**config.mk**
```make
export PLATFORM = ihp-sg13g2
export DESIGN_NAME = collision_detector
export DESIGN_NICKNAME = d
export VERILOG_FILES = /design/src/rtl/pacman_pkg.sv /design/src/rtl/collision_detector_ghost_match.sv /design/src/rtl/collision_detector.sv
export SDC_FILE = /design/constraint.sdc
export NUM_CORES = 1
export LEC_CHECK = 0
export BUFFER_PORTS_ARGS = -buffer_cell sg13g2_buf_2
export CAP_MARGIN = 30
export CORE_UTILIZATION = 46
export CTS_CLUSTER_DIAMETER = 200
export DETAILED_ROUTE_END_ITERATION = 10
export PLACE_DENSITY = 0.92
export SETUP_SLACK_MARGIN = 0.3
export SKIP_CTS_REPAIR_TIMING = 1
export SLEW_MARGIN = 20
export SYNTH_ARGS = -nofsm -noshare
export SYNTH_HDL_FRONTEND = slang
export SYNTH_SLANG_ARGS = --single-unit
```
**constraint.sdc**
```tcl
create_clock -name CLOCK_50 -period 1.3 [get_ports CLOCK_50]
set_clock_uncertainty 0.05 [all_clocks]
set_input_delay 0.065 -clock CLOCK_50 [delete_from_list [all_inputs] [get_ports CLOCK_50]]
set_output_delay 0.065 -clock CLOCK_50 [all_outputs]
set_load 0.02 [all_outputs]
```
**src/rtl/pacman_pkg.sv**
```systemverilog
// Shared Pac-Man types: tile codes, collision codes, and the collision FSM states.
package pacman_pkg;

  typedef enum logic [1:0] {
    TILE_EMPTY = 2'b00,
    TILE_WALL  = 2'b01,
    TILE_PILL  = 2'b10,
    TILE_POWER = 2'b11
  } tile_t;

  // One-hot collision codes, also decoded by pill_counter and the scoring logic.
  localparam logic [3:0] COL_NONE  = 4'b0000;
  localparam logic [3:0] COL_WALL  = 4'b0001;
  localparam logic [3:0] COL_PILL  = 4'b0010;
  localparam logic [3:0] COL_POWER = 4'b0100;
  localparam logic [3:0] COL_GHOST = 4'b1000;

  typedef enum logic [2:0] {
    ST_IDLE,
    ST_READ,
    ST_WAIT,
    ST_DECIDE,
    ST_CLEAR
  } cd_state_t;

endpackage

```
**src/rtl/collision_detector_ghost_match.sv**
```systemverilog
// N-way ghost coordinate comparator: hit is high when any ghost sits on the target tile.
module ghost_match #(
  parameter int N_GHOSTS = 4,
  parameter int X_W      = 5,
  parameter int Y_W      = 5
) (
  input  logic [N_GHOSTS*X_W-1:0] ghost_x,
  input  logic [N_GHOSTS*Y_W-1:0] ghost_y,
  input  logic [X_W-1:0]          tgt_x,
  input  logic [Y_W-1:0]          tgt_y,
  output logic                    hit
);

  always_comb begin
    hit = 1'b0;
    for (int i = 0; i < N_GHOSTS; i++) begin
      if ((ghost_x[i*X_W +: X_W] == tgt_x) && (ghost_y[i*Y_W +: Y_W] == tgt_y))
        hit = 1'b1;
    end
  end

endmodule

```
**src/rtl/collision_detector.sv**
```systemverilog
// Resolves Pac-Man moves against the tile map and ghosts, erasing eaten pills/pellets.
// Optional build macro GHOST_COLLIDE_EN compiles in the ghost comparators.
module collision_detector
  import pacman_pkg::*;
#(
  parameter int COLS     = 28,
  parameter int ROWS     = 31,
  parameter int X_W      = 5,
  parameter int Y_W      = 5,
  parameter int ADDR_W   = 10,
  parameter int N_GHOSTS = 4
) (
  input  logic                    CLOCK_50,
  input  logic                    reset,
  input  logic                    move_valid,
  input  logic [X_W-1:0]          pac_x,
  input  logic [Y_W-1:0]          pac_y,
  input  logic [N_GHOSTS*X_W-1:0] ghost_x,
  input  logic [N_GHOSTS*Y_W-1:0] ghost_y,
  output logic                    busy,
  output logic                    map_rd_en,
  output logic [ADDR_W-1:0]       map_addr,
  input  logic [1:0]              map_rd_data,
  output logic                    map_wr_en,
  output logic [1:0]              map_wr_data,
  output logic [3:0]              collision_type,
  output logic                    move_ack,
  output logic                    move_ok
);

  cd_state_t        state;
  logic [X_W-1:0]   x_q;
  logic [Y_W-1:0]   y_q;
  tile_t            tile_q;
  logic             ghost_hit;
  logic             out_of_range;
  logic [ADDR_W-1:0] addr_in;
  logic [3:0]       code_next;

  function automatic logic [3:0] resolve(input tile_t tile, input logic ghost);
    logic [3:0] code;
    if (ghost)
      code = COL_GHOST;
    else begin
      case (tile)
        TILE_WALL:  code = COL_WALL;
        TILE_POWER: code = COL_POWER;
        TILE_PILL:  code = COL_PILL;
        default:    code = COL_NONE;
      endcase
    end
    return code;
  endfunction

`ifdef GHOST_COLLIDE_EN
  logic [X_W-1:0] tgt_x;
  logic [Y_W-1:0] tgt_y;

  // In IDLE the out-of-range path decides straight from the request inputs.
  assign tgt_x = (state == ST_IDLE) ? pac_x : x_q;
  assign tgt_y = (state == ST_IDLE) ? pac_y : y_q;

  ghost_match #(
    .N_GHOSTS (N_GHOSTS),
    .X_W      (X_W),
    .Y_W      (Y_W)
  ) u_ghost_match (
    .ghost_x (ghost_x),
    .ghost_y (ghost_y),
    .tgt_x   (tgt_x),
    .tgt_y   (tgt_y),
    .hit     (ghost_hit)
  );
`else
  logic unused_ghost;
  assign unused_ghost = ^{ghost_x, ghost_y};
  assign ghost_hit    = 1'b0;
`endif

  assign out_of_range = (int'(pac_x) >= COLS) || (int'(pac_y) >= ROWS);
  assign addr_in      = ADDR_W'(pac_y) * ADDR_W'(COLS) + ADDR_W'(pac_x);
  assign map_wr_data  = TILE_EMPTY;

  // Decision outputs are registered on the edge that enters DECIDE.
  assign code_next = resolve((state == ST_IDLE) ? TILE_WALL : tile_t'(map_rd_data), ghost_hit);

  always_ff @(posedge CLOCK_50) begin
    if (state == ST_IDLE && move_valid) begin
      x_q <= pac_x;
      y_q <= pac_y;
      if (out_of_range)
        tile_q <= TILE_WALL;
    end else if (state == ST_WAIT) begin
      tile_q <= tile_t'(map_rd_data);
    end
  end

  always_ff @(posedge CLOCK_50 or negedge reset) begin
    if (!reset) begin
      state          <= ST_IDLE;
      busy           <= 1'b0;
      map_rd_en      <= 1'b0;
      map_wr_en      <= 1'b0;
      map_addr       <= '0;
      collision_type <= COL_NONE;
      move_ack       <= 1'b0;
      move_ok        <= 1'b0;
    end else begin
      map_rd_en      <= 1'b0;
      map_wr_en      <= 1'b0;
      collision_type <= COL_NONE;
      move_ack       <= 1'b0;
      move_ok        <= 1'b0;
      case (state)
        ST_IDLE: begin
          if (move_valid) begin
            busy <= 1'b1;
            if (out_of_range) begin
              collision_type <= code_next;
              move_ack       <= 1'b1;
              move_ok        <= (code_next != COL_WALL);
              state          <= ST_DECIDE;
            end else begin
              map_rd_en <= 1'b1;
              map_addr  <= addr_in;
              state     <= ST_READ;
            end
          end
        end
        ST_READ: state <= ST_WAIT;
        ST_WAIT: begin
          collision_type <= code_next;
          move_ack       <= 1'b1;
          move_ok        <= (code_next != COL_WALL);
          state          <= ST_DECIDE;
        end
        ST_DECIDE: begin
          // A ghost hit leaves the pill on the map.
          if ((tile_q == TILE_PILL || tile_q == TILE_POWER) && collision_type != COL_GHOST) begin
            map_wr_en <= 1'b1;
            state     <= ST_CLEAR;
          end else begin
            busy  <= 1'b0;
            state <= ST_IDLE;
          end
        end
        ST_CLEAR: begin
          busy  <= 1'b0;
          state <= ST_IDLE;
        end
        default: begin
          busy  <= 1'b0;
          state <= ST_IDLE;
        end
      endcase
    end
  end

endmodule

```
==> results.txt, run 1 <==
total chip power = 2520 uW
CP peak stage delay = 0.21 ns
overall die height = 105 um
critical path peak fanout = 7
DRT antenna net count = 0
reg2reg start = state[2]
worst skew pair latency = 0.19 ns
clock sink total = 22
Inserted Diodes = 0
number of buffers added on ports = 32
Die Area = 11,100 um2
r2r endpoint = map_addr[0]
Hold WC Path Type = in -> reg
CTS tree = done
Post-synth top cells = dfrbpq_1, nand2_1, o21ai_1, nor2_1, inv_1
H-tree Lvls = 2
Vias = 1,119
Starting Density = 47.9%
arrival time at the worst endpoint = 1.05 ns
pre-CTS setup slack = 0.0951 ns
maximum vdd drop = 6140 uV
largest area contributor in the netlist = dfrbpq_1
RSZ-0062 raised after global routing = true
drt first pass iters = 4
Rows = 18
Final nets = 255
Hold EP = collision_type[1]
GRT Resource Usage Total = 5.56%
clock slew at reported path FFs = 0.04 ns
crit-path leading delay family = simple AND/OR/NAND/NOR gates
CORE AREA = 4770 um2
detailed-route wire length = 4280 um
Post-DP HPWL = 3210 um
Max Root-Sink Buffers = 2
Mean Syn Cell Area = 16.1 um2
I/O pins = 76
WP buf/inv = 2
Initial DRC Count = 108
status = finished, final reports clean
Slew headroom = 91.7%
GRT overflow = 0
max_cap viols = 0
synthesized flop and latch total = 22
fin. max-slew vios = 0
TNS Setup = 0 ns
Post-Synthesis Cell Area = 2290 um2
cell count after synthesis = 142
Non-Filler Instances = 201
crit end category = flip-flop
sequential fraction of the synthesis area = 47.1%
routability cong. = 0.496
P_leak = 0.131 uW
Post-Place Cells = 176
CP Cell Sequence = nor2_2 -> nand3b_1 -> or2_2 -> inv_4 -> buf_8 -> mux2_1
Die Width = 105 um
share of post-route cells with drive strength above 1 = 27.4%
Area Growth Syn to Fin = 24.6%
cts bufs inserted = 5
Routed wire per std cell = 21.3 um
PD cells = 886 nW/um2
final setup fails = 0
DRC errors left = 0
Setup WS post-layout = 0.274 ns
max-fanout violation count = 0
Tapcells = 0
clk root buf = buf_4
cell depth of the worst hold path = 3
fin crit share = 78.9%
post-route minimum period = 1.03 ns
vias in the first global route = 1,084
area fraction of the dominant cell type after synthesis = 47.1%
worst slew pin tran = 0.207 ns
Synthesis Warnings = 1
reg2reg path depth = 6
critical path required time = 1.33 ns
crit path launch type = flip-flop
Final Hold Vio Count = 0
top-count cell post-synth = dfrbpq_1
setup slack, reg-to-reg = 0.27 ns
vias per inst = 5.57
first-pass GRT wire length = 6630 um
main area contributors after synthesis = dfrbpq_1, o21ai_1, nand2_1, mux2_1, nor2_1
Hold Startpoint = map_rd_data[1]
Max Freq = 0.974 GHz
Synth cell types = 35
Crit-path slowest cell = dfrbpq_2
initial antenna violation count = 0
Synth Flop Type = dfrbpq_1
Crit Path Category = reg -> reg
largest net degree at the start of global routing = 9
## worst min-delay path, stage by stage
cell	delay [ns]
buf_2	0.06
nand3_1	0.06
nor2_1	0.04
## metal layers
layer / vias to the layer above / global-route usage, % / wire length [um]
Metal5: - / 0 / 0
Metal4: 0 / 0 / 43
Metal3: 16 / 8.35 / 1860
Metal2: 490 / 14.7 / 2380
Metal1: 613 / - / -
## layout make-up
cell class / instances / area [um2]
fillers: 284 / 1920
flip-flops and latches: 22 / 1080
multi-input cells: 100 / 1050
repair buffers: 57 / 533
clock buffers: 6 / 79.8
inverters: 10 / 65.3
tie cells: 4 / 29.0
clock inverters: 2 / 10.9
## cell usage in the layout, fill, tap and decap left out, types with 2 or more instances in the layout
cell and instances:
a21oi_1 6, a221oi_1 4, and2_1 3, and3_1 4, buf_1 20, buf_2 33
buf_4 5, buf_8 2, dfrbpq_1 19, dfrbpq_2 3, dlygate4sd3_1 3, inv_1 10
inv_4 2, mux2_1 5, nand2_1 13, nand2b_1 4, nand3b_1 3, nor2_1 10
nor2_2 2, nor2b_1 3, nor3_1 4, nor4_1 5, o21ai_1 13, or2_2 3
tielo 3, xnor2_1 5
## metrics by stage
| step | hold slack (ns) | utilization, % | instance area [um2] |
|---|---|---|---|
| after floorplan | 0.0709 | - | 2340 |
| after global placement | 0.139 | 54.0 | 2570 |
| after detailed placement | 0.145 | 54.0 | 2570 |
| after CTS | -0.0605 | 55.9 | 2670 |
| after global routing | 0.0155 | 59.7 | 2850 |
| final | 0.0150 | 59.7 | 2850 |
## how the worst max path moves through the flow
stage	cells after the start	start	slack, ns	to
2_1_floorplan	6	pac_x[2]	0.24	map_addr[6]
3_3_place_gp	7	pac_x[2]	0.12	map_addr[6]
3_5_place_dp	7	pac_x[2]	0.1	map_addr[6]
4_1_cts	7	state[2]	0.17	map_addr[6]
5_1_grt	6	state[2]	0.21	map_addr[5]
6_report	6	state[2]	0.27	map_addr[0]
## registers in the layout, summed over array words and instances, names as in the netlist
| register | flops |
|---|---|
| map_wr_en | 1 |
| move_ok | 1 |
| tile_q | 1 |
| state | 3 |
| busy | 1 |
| collision_type | 3 |
| map_addr | 10 |
| map_rd_en | 1 |
| move_ack | 1 |
## cells by family (layout without fill, tap and decap cells)
kind of cell | count (synthesis) | after routing | synth area share [%]
and+or+nand+nor | 63 | 63 | 25.8
buffers and inverters | 18 | 75 | 7.14
xor gates and xnor gates | 6 | 6 | 3.81
muxes | 5 | 5 | 3.97
AOI/OAI and AO/OA | 26 | 26 | 11.5
DFF | 22 | 22 | 47.1
other | 2 | 4 | 0.635
## where the power goes
part / internal (uW) / switching (uW)
sequential: 1310 / 94.2
clock: 155 / 150
combinational: 382 / 434
Note: power is estimated with default switching activity, not from simulation.
==> inputs of run 2 (changes only) <==
Clock period 1.3 ns to 1 ns, I/O delays scaled along.
==> results.txt, run 2 (synthesis gave the netlist of run 1 again) <==
clock network fraction of design power = 11.4%
register area = 1080 um2
fin crit share = 106%
Routed wire per std cell = 23.8 um
fin. max-slew vios = 0
Tapcells = 0
detailed-route wire length = 5300 um
clock slew at reported path FFs = 0.05 ns
Slew headroom = 88.6%
CORE AREA = 4770 um2
sw power = 983 uW
internal power = 2510 uW
PD cells = 1070 nW/um2
Metal4 wire length = 436 um
number of buffers added on ports = 32
Die Width = 105 um
GRT overflow = 0
post-route cell area = 3260 um2
Multi-input gate area = 1090 um2
routability cong. = 0.470
Crit Path Category = in -> reg
post-route minimum period = 1.06 ns
Metal3 WL = 2010 um
setup slack, reg-to-reg = -0.01 ns
Max Freq = 0.946 GHz
DRC errors left = 0
Seq pwr share = 51.9%
maximum vdd drop = 6160 uV
pre-CTS setup slack = -0.122 ns
Comb pwr share = 36.7%
Area Growth Syn to Fin = 42.5%
crit path launch type = input pin
worst skew pair latency = 0.19 ns
drt first pass iters = 4
final setup fails = 5
CTS tree = done
RSZ-0062 raised after global routing = true
Post-DP HPWL = 3740 um
Vias = 1,314
Non-Filler Instances = 223
Max Root-Sink Buffers = 2
Fill cells = 214
DRT Metal2 WL = 2860 um
placement-stage cell area = 2860 um2
I/O pins = 76
initial antenna violation count = 0
Post-Place Cells = 210
GRT Resource Usage Total = 6.15%
Rows = 18
arrival time at the worst endpoint = 1.08 ns
Hold WC Path Type = in -> reg
max reg flops = 10
cts bufs inserted = 5
Starting Density = 47.9%
max-fanout violation count = 0
failing checks = setup timing
largest net degree at the start of global routing = 9
Initial DRC Count = 120
clk root buf = buf_4
vias in the first global route = 1,236
switching share of power = 28.1%
Setup WS post-layout = -0.0572 ns
overall die height = 105 um
critical path peak fanout = 4
Inserted Diodes = 0
crit end category = flip-flop
share of post-route cells with drive strength above 1 = 32.7%
Final nets = 277
Final Hold Vio Count = 0
max_cap viols = 0
P_leak = 0.124 uW
top flop regs = map_addr (10), collision_type (3), state (3)
H-tree Lvls = 2
commonest non-fill, non-tap cell in the layout = buf_1
vias per inst = 5.89
worst slew pin tran = 0.287 ns
critical path required time = 1.02 ns
first-pass GRT wire length = 7350 um
status = finished, violations left
Largest Register = map_addr
DRT antenna net count = 0
clock sink total = 22
Die Area = 11,100 um2
most frequent cells in the layout = buf_1, buf_2, dfrbpq_1
==> run 2: cell types whose count changed in the layout (fill, tap and decap cells not counted), moves of 3 or more <==
cell,previous run,this run
inv_1,10,7
buf_1,20,37
buf_8,2,5
nor2_2,2,6
nor2_1,10,6
buf_16,0,4
==> run 2: worst max-delay path, cell delays in order <==
cell	delay [ns]
buf_16	0.06
nand2b_2	0.11
a221oi_1	0.26
nor4_1	0.10
or4_1	0.26
o21ai_1	0.13
nand3b_1	0.10
==> run 2: metrics by stage <==
| stage | hold WS (ns) | util, % | TNS (ns) | power [uW] |
|---|---|---|---|---|
| after global routing | 0.00312 | 68.3 | -0.395 | 3680 |
| final | 0.00475 | 68.3 | -0.0822 | 3500 |
| after detailed placement | 0.139 | 60.0 | -0.924 | 2930 |
| after floorplan | 0.0559 | - | -0.155 | 2450 |
| after global placement | 0.127 | 60.0 | -0.509 | 2880 |
| after CTS | -0.0601 | 61.9 | -0.138 | 3320 |
==> run 2: final cells by class <==
class,instances,share of cell area (%)
clock inverters,2,0.334
repair buffers,79,27.2
flip-flops and latches,22,33.2
inverters,10,2.51
tie cells,4,0.891
multi-input cells,100,33.4
clock buffers,6,2.45
==> run 2: final timing paths <==
path / endpoint / start / cells after the start
worst min-delay path: map_addr[0] / pac_x[0] / 2
max in group asynchronous: map_addr[2] / reset / 2
worst min register to register: map_addr[8] / map_addr[8] / 2
worst max-delay path: map_addr[6] / pac_x[2] / 7
min in group asynchronous: collision_type[2] / reset / 1
worst max register to register: map_addr[1] / state[0] / 6
==> run 2: power by group through the flow <==
stage | Clock [uW] | Combinational [uW] | Sequential, uW
floorplan | 0 | 457 | 1990
global placement | 0 | 1070 | 1810
detailed placement | 0 | 1100 | 1830
CTS | 395 | 1110 | 1810
global route | 433 | 1400 | 1840
finish | 398 | 1280 | 1820
==> run 2: routing by layer <==
metal / share of wire [%] / global-route usage [%]
Metal5: 0 / 0
Metal4: 8.2 / 0
Metal3: 38 / 8.45
Metal2: 54 / 17.3
==> inputs of run 3 (changes only) <==
Settings changed: PLACE_DENSITY 0.92 to 0.78, SYNTH_HIERARCHICAL set to 1.
==> results.txt, run 3 <==
status = finished, final reports clean
Synth cell types = 35
max-fanout violation count = 0
Hold EP = collision_type[1]
post-route cell area = 3190 um2
Die Width = 105 um
worst slew pin tran = 0.205 ns
cts bufs inserted = 5
crit end category = flip-flop
Post-DP HPWL = 3680 um
fin. max-slew vios = 0
crit path launch type = flip-flop
DRC errors left = 0
most frequent cells in the layout = buf_1, buf_2, dfrbpq_1
GRT Resource Usage Total = 5.93%
CORE AREA = 4770 um2
initial antenna violation count = 0
Initial DRC Count = 109
Die Area = 11,100 um2
Starting Density = 47.9%
placement-stage cell area = 2850 um2
CTS tree = done
Crit Path Category = reg -> reg
max_cap viols = 0
total chip power = 3400 uW
Max Root-Sink Buffers = 2
P_leak = 0.123 uW
Largest Register = map_addr
post-route minimum period = 0.974 ns
Rows = 18
Hold Startpoint = map_rd_data[1]
arrival time at the worst endpoint = 1.00 ns
Final Hold Vio Count = 0
share of post-route cells with drive strength above 1 = 31.6%
critical path required time = 1.03 ns
worst skew pair latency = 0.19 ns
clock sink total = 22
area fraction of the dominant cell type after synthesis = 47.1%
critical path peak fanout = 6
maximum vdd drop = 8570 uV
fin crit share = 97.4%
H-tree Lvls = 2
Tapcells = 0
vias in the first global route = 1,248
largest area contributor in the netlist = dfrbpq_1
RSZ-0062 raised after global routing = true
max reg flops = 10
Routed wire per std cell = 21.1 um
Vias = 1,272
drt first pass iters = 4
Inserted Diodes = 0
first-pass GRT wire length = 7340 um
cell count after synthesis = 142
DRT antenna net count = 0
commonest non-fill, non-tap cell in the layout = buf_1
Final nets = 279
Slew headroom = 91.8%
TNS Setup = 0 ns
clock slew at reported path FFs = 0.05 ns
I/O pins = 76
crit path launch = state[0]
final setup fails = 0
Synthesis Warnings = 3
vias per inst = 5.65
top-count cell post-synth = dfrbpq_1
main area contributors after synthesis = dfrbpq_1, o21ai_1, nand2_1, mux2_1, nor2_1
cell depth of the worst hold path = 3
routability cong. = 0.478
PD cells = 1060 nW/um2
clk root buf = buf_4
Synth Flop Type = dfrbpq_1
reg2reg path depth = 6
top flop regs = map_addr (10), collision_type (3), state (3)
Hold WC Path Type = in -> reg
Max Freq = 1.03 GHz
reg2reg start = state[0]
Mean Syn Cell Area = 16.1 um2
detailed-route wire length = 4740 um
sequential fraction of the synthesis area = 47.1%
setup slack, reg-to-reg = 0.03 ns
Post-Synthesis Cell Area = 2290 um2
overall die height = 105 um
GRT overflow = 0
Area Growth Syn to Fin = 39.6%
largest net degree at the start of global routing = 9
synthesized flop and latch total = 22
number of buffers added on ports = 32
Post-synth top cells = dfrbpq_1, nand2_1, o21ai_1, nor2_1, inv_1
r2r endpoint = map_addr[5]
[run 3: final cells by class]
cell class	count	area (um2)
clock buffer	6	79.8
clock inverter	2	10.9
fill	238	1580
inverter	10	68.9
multi-input combinational	100	1080
sequential	22	1080
tie	4	29.0
timing repair buffer	81	840
[run 3: report_power, final]
group | switching [uW] | total, uW | internal, uW
Clock | 203 | 405 | 202
Sequential | 115 | 1820 | 1700
Combinational | 612 | 1180 | 563
[run 3: worst max-delay path, cell delays in order (launching register included)]
cell and delay (ns):
dfrbpq_2 0.19, nor2_2 0.06, nand3b_1 0.10, or2_2 0.16, inv_4 0.05, buf_8 0.08, mux2_1 0.15
[run 3: cell families (layout without fill, tap and decap cells)]
logic type             Yosys count  in the layout  synth area share (%)
AND/OR/NAND/NOR                 63             63                  25.8
XOR/XNOR                         6              6                  3.81
AO/OA/AOI/OAI                   26             26                  11.5
flip-flops                      22             22                  47.1
other                            2              4                 0.635
buffers and inverters           18             99                  7.14
multiplexers                     5              5                  3.97
[run 3: layer usage]
layer	track usage, %	wire length (um)
Metal2	16.1	2630
Metal3	8.41	1920
Metal4	0.221	182
Metal5	0	5
[run 3: how the worst max path moves through the flow]
stage                             end  slack, ns
after floorplan           map_addr[6]      -0.05
after global placement    map_addr[6]       -0.1
after detailed placement  map_addr[6]      -0.15
after CTS                 map_addr[1]      -0.04
after global routing      map_addr[0]      -0.03
final                     map_addr[5]       0.03
[run 3: stage by stage]
stage                     hold WS, ns  std cells  setup slack, ns  util [%]
final                          0.0108        225           0.0260      66.9
after global routing          0.00870        225          -0.0343      66.9
after CTS                     -0.0730        218          -0.0401      61.6
after detailed placement        0.131        210           -0.154      59.7
after global placement          0.124        210          -0.0955      59.7
after floorplan                0.0559        144          -0.0482         -
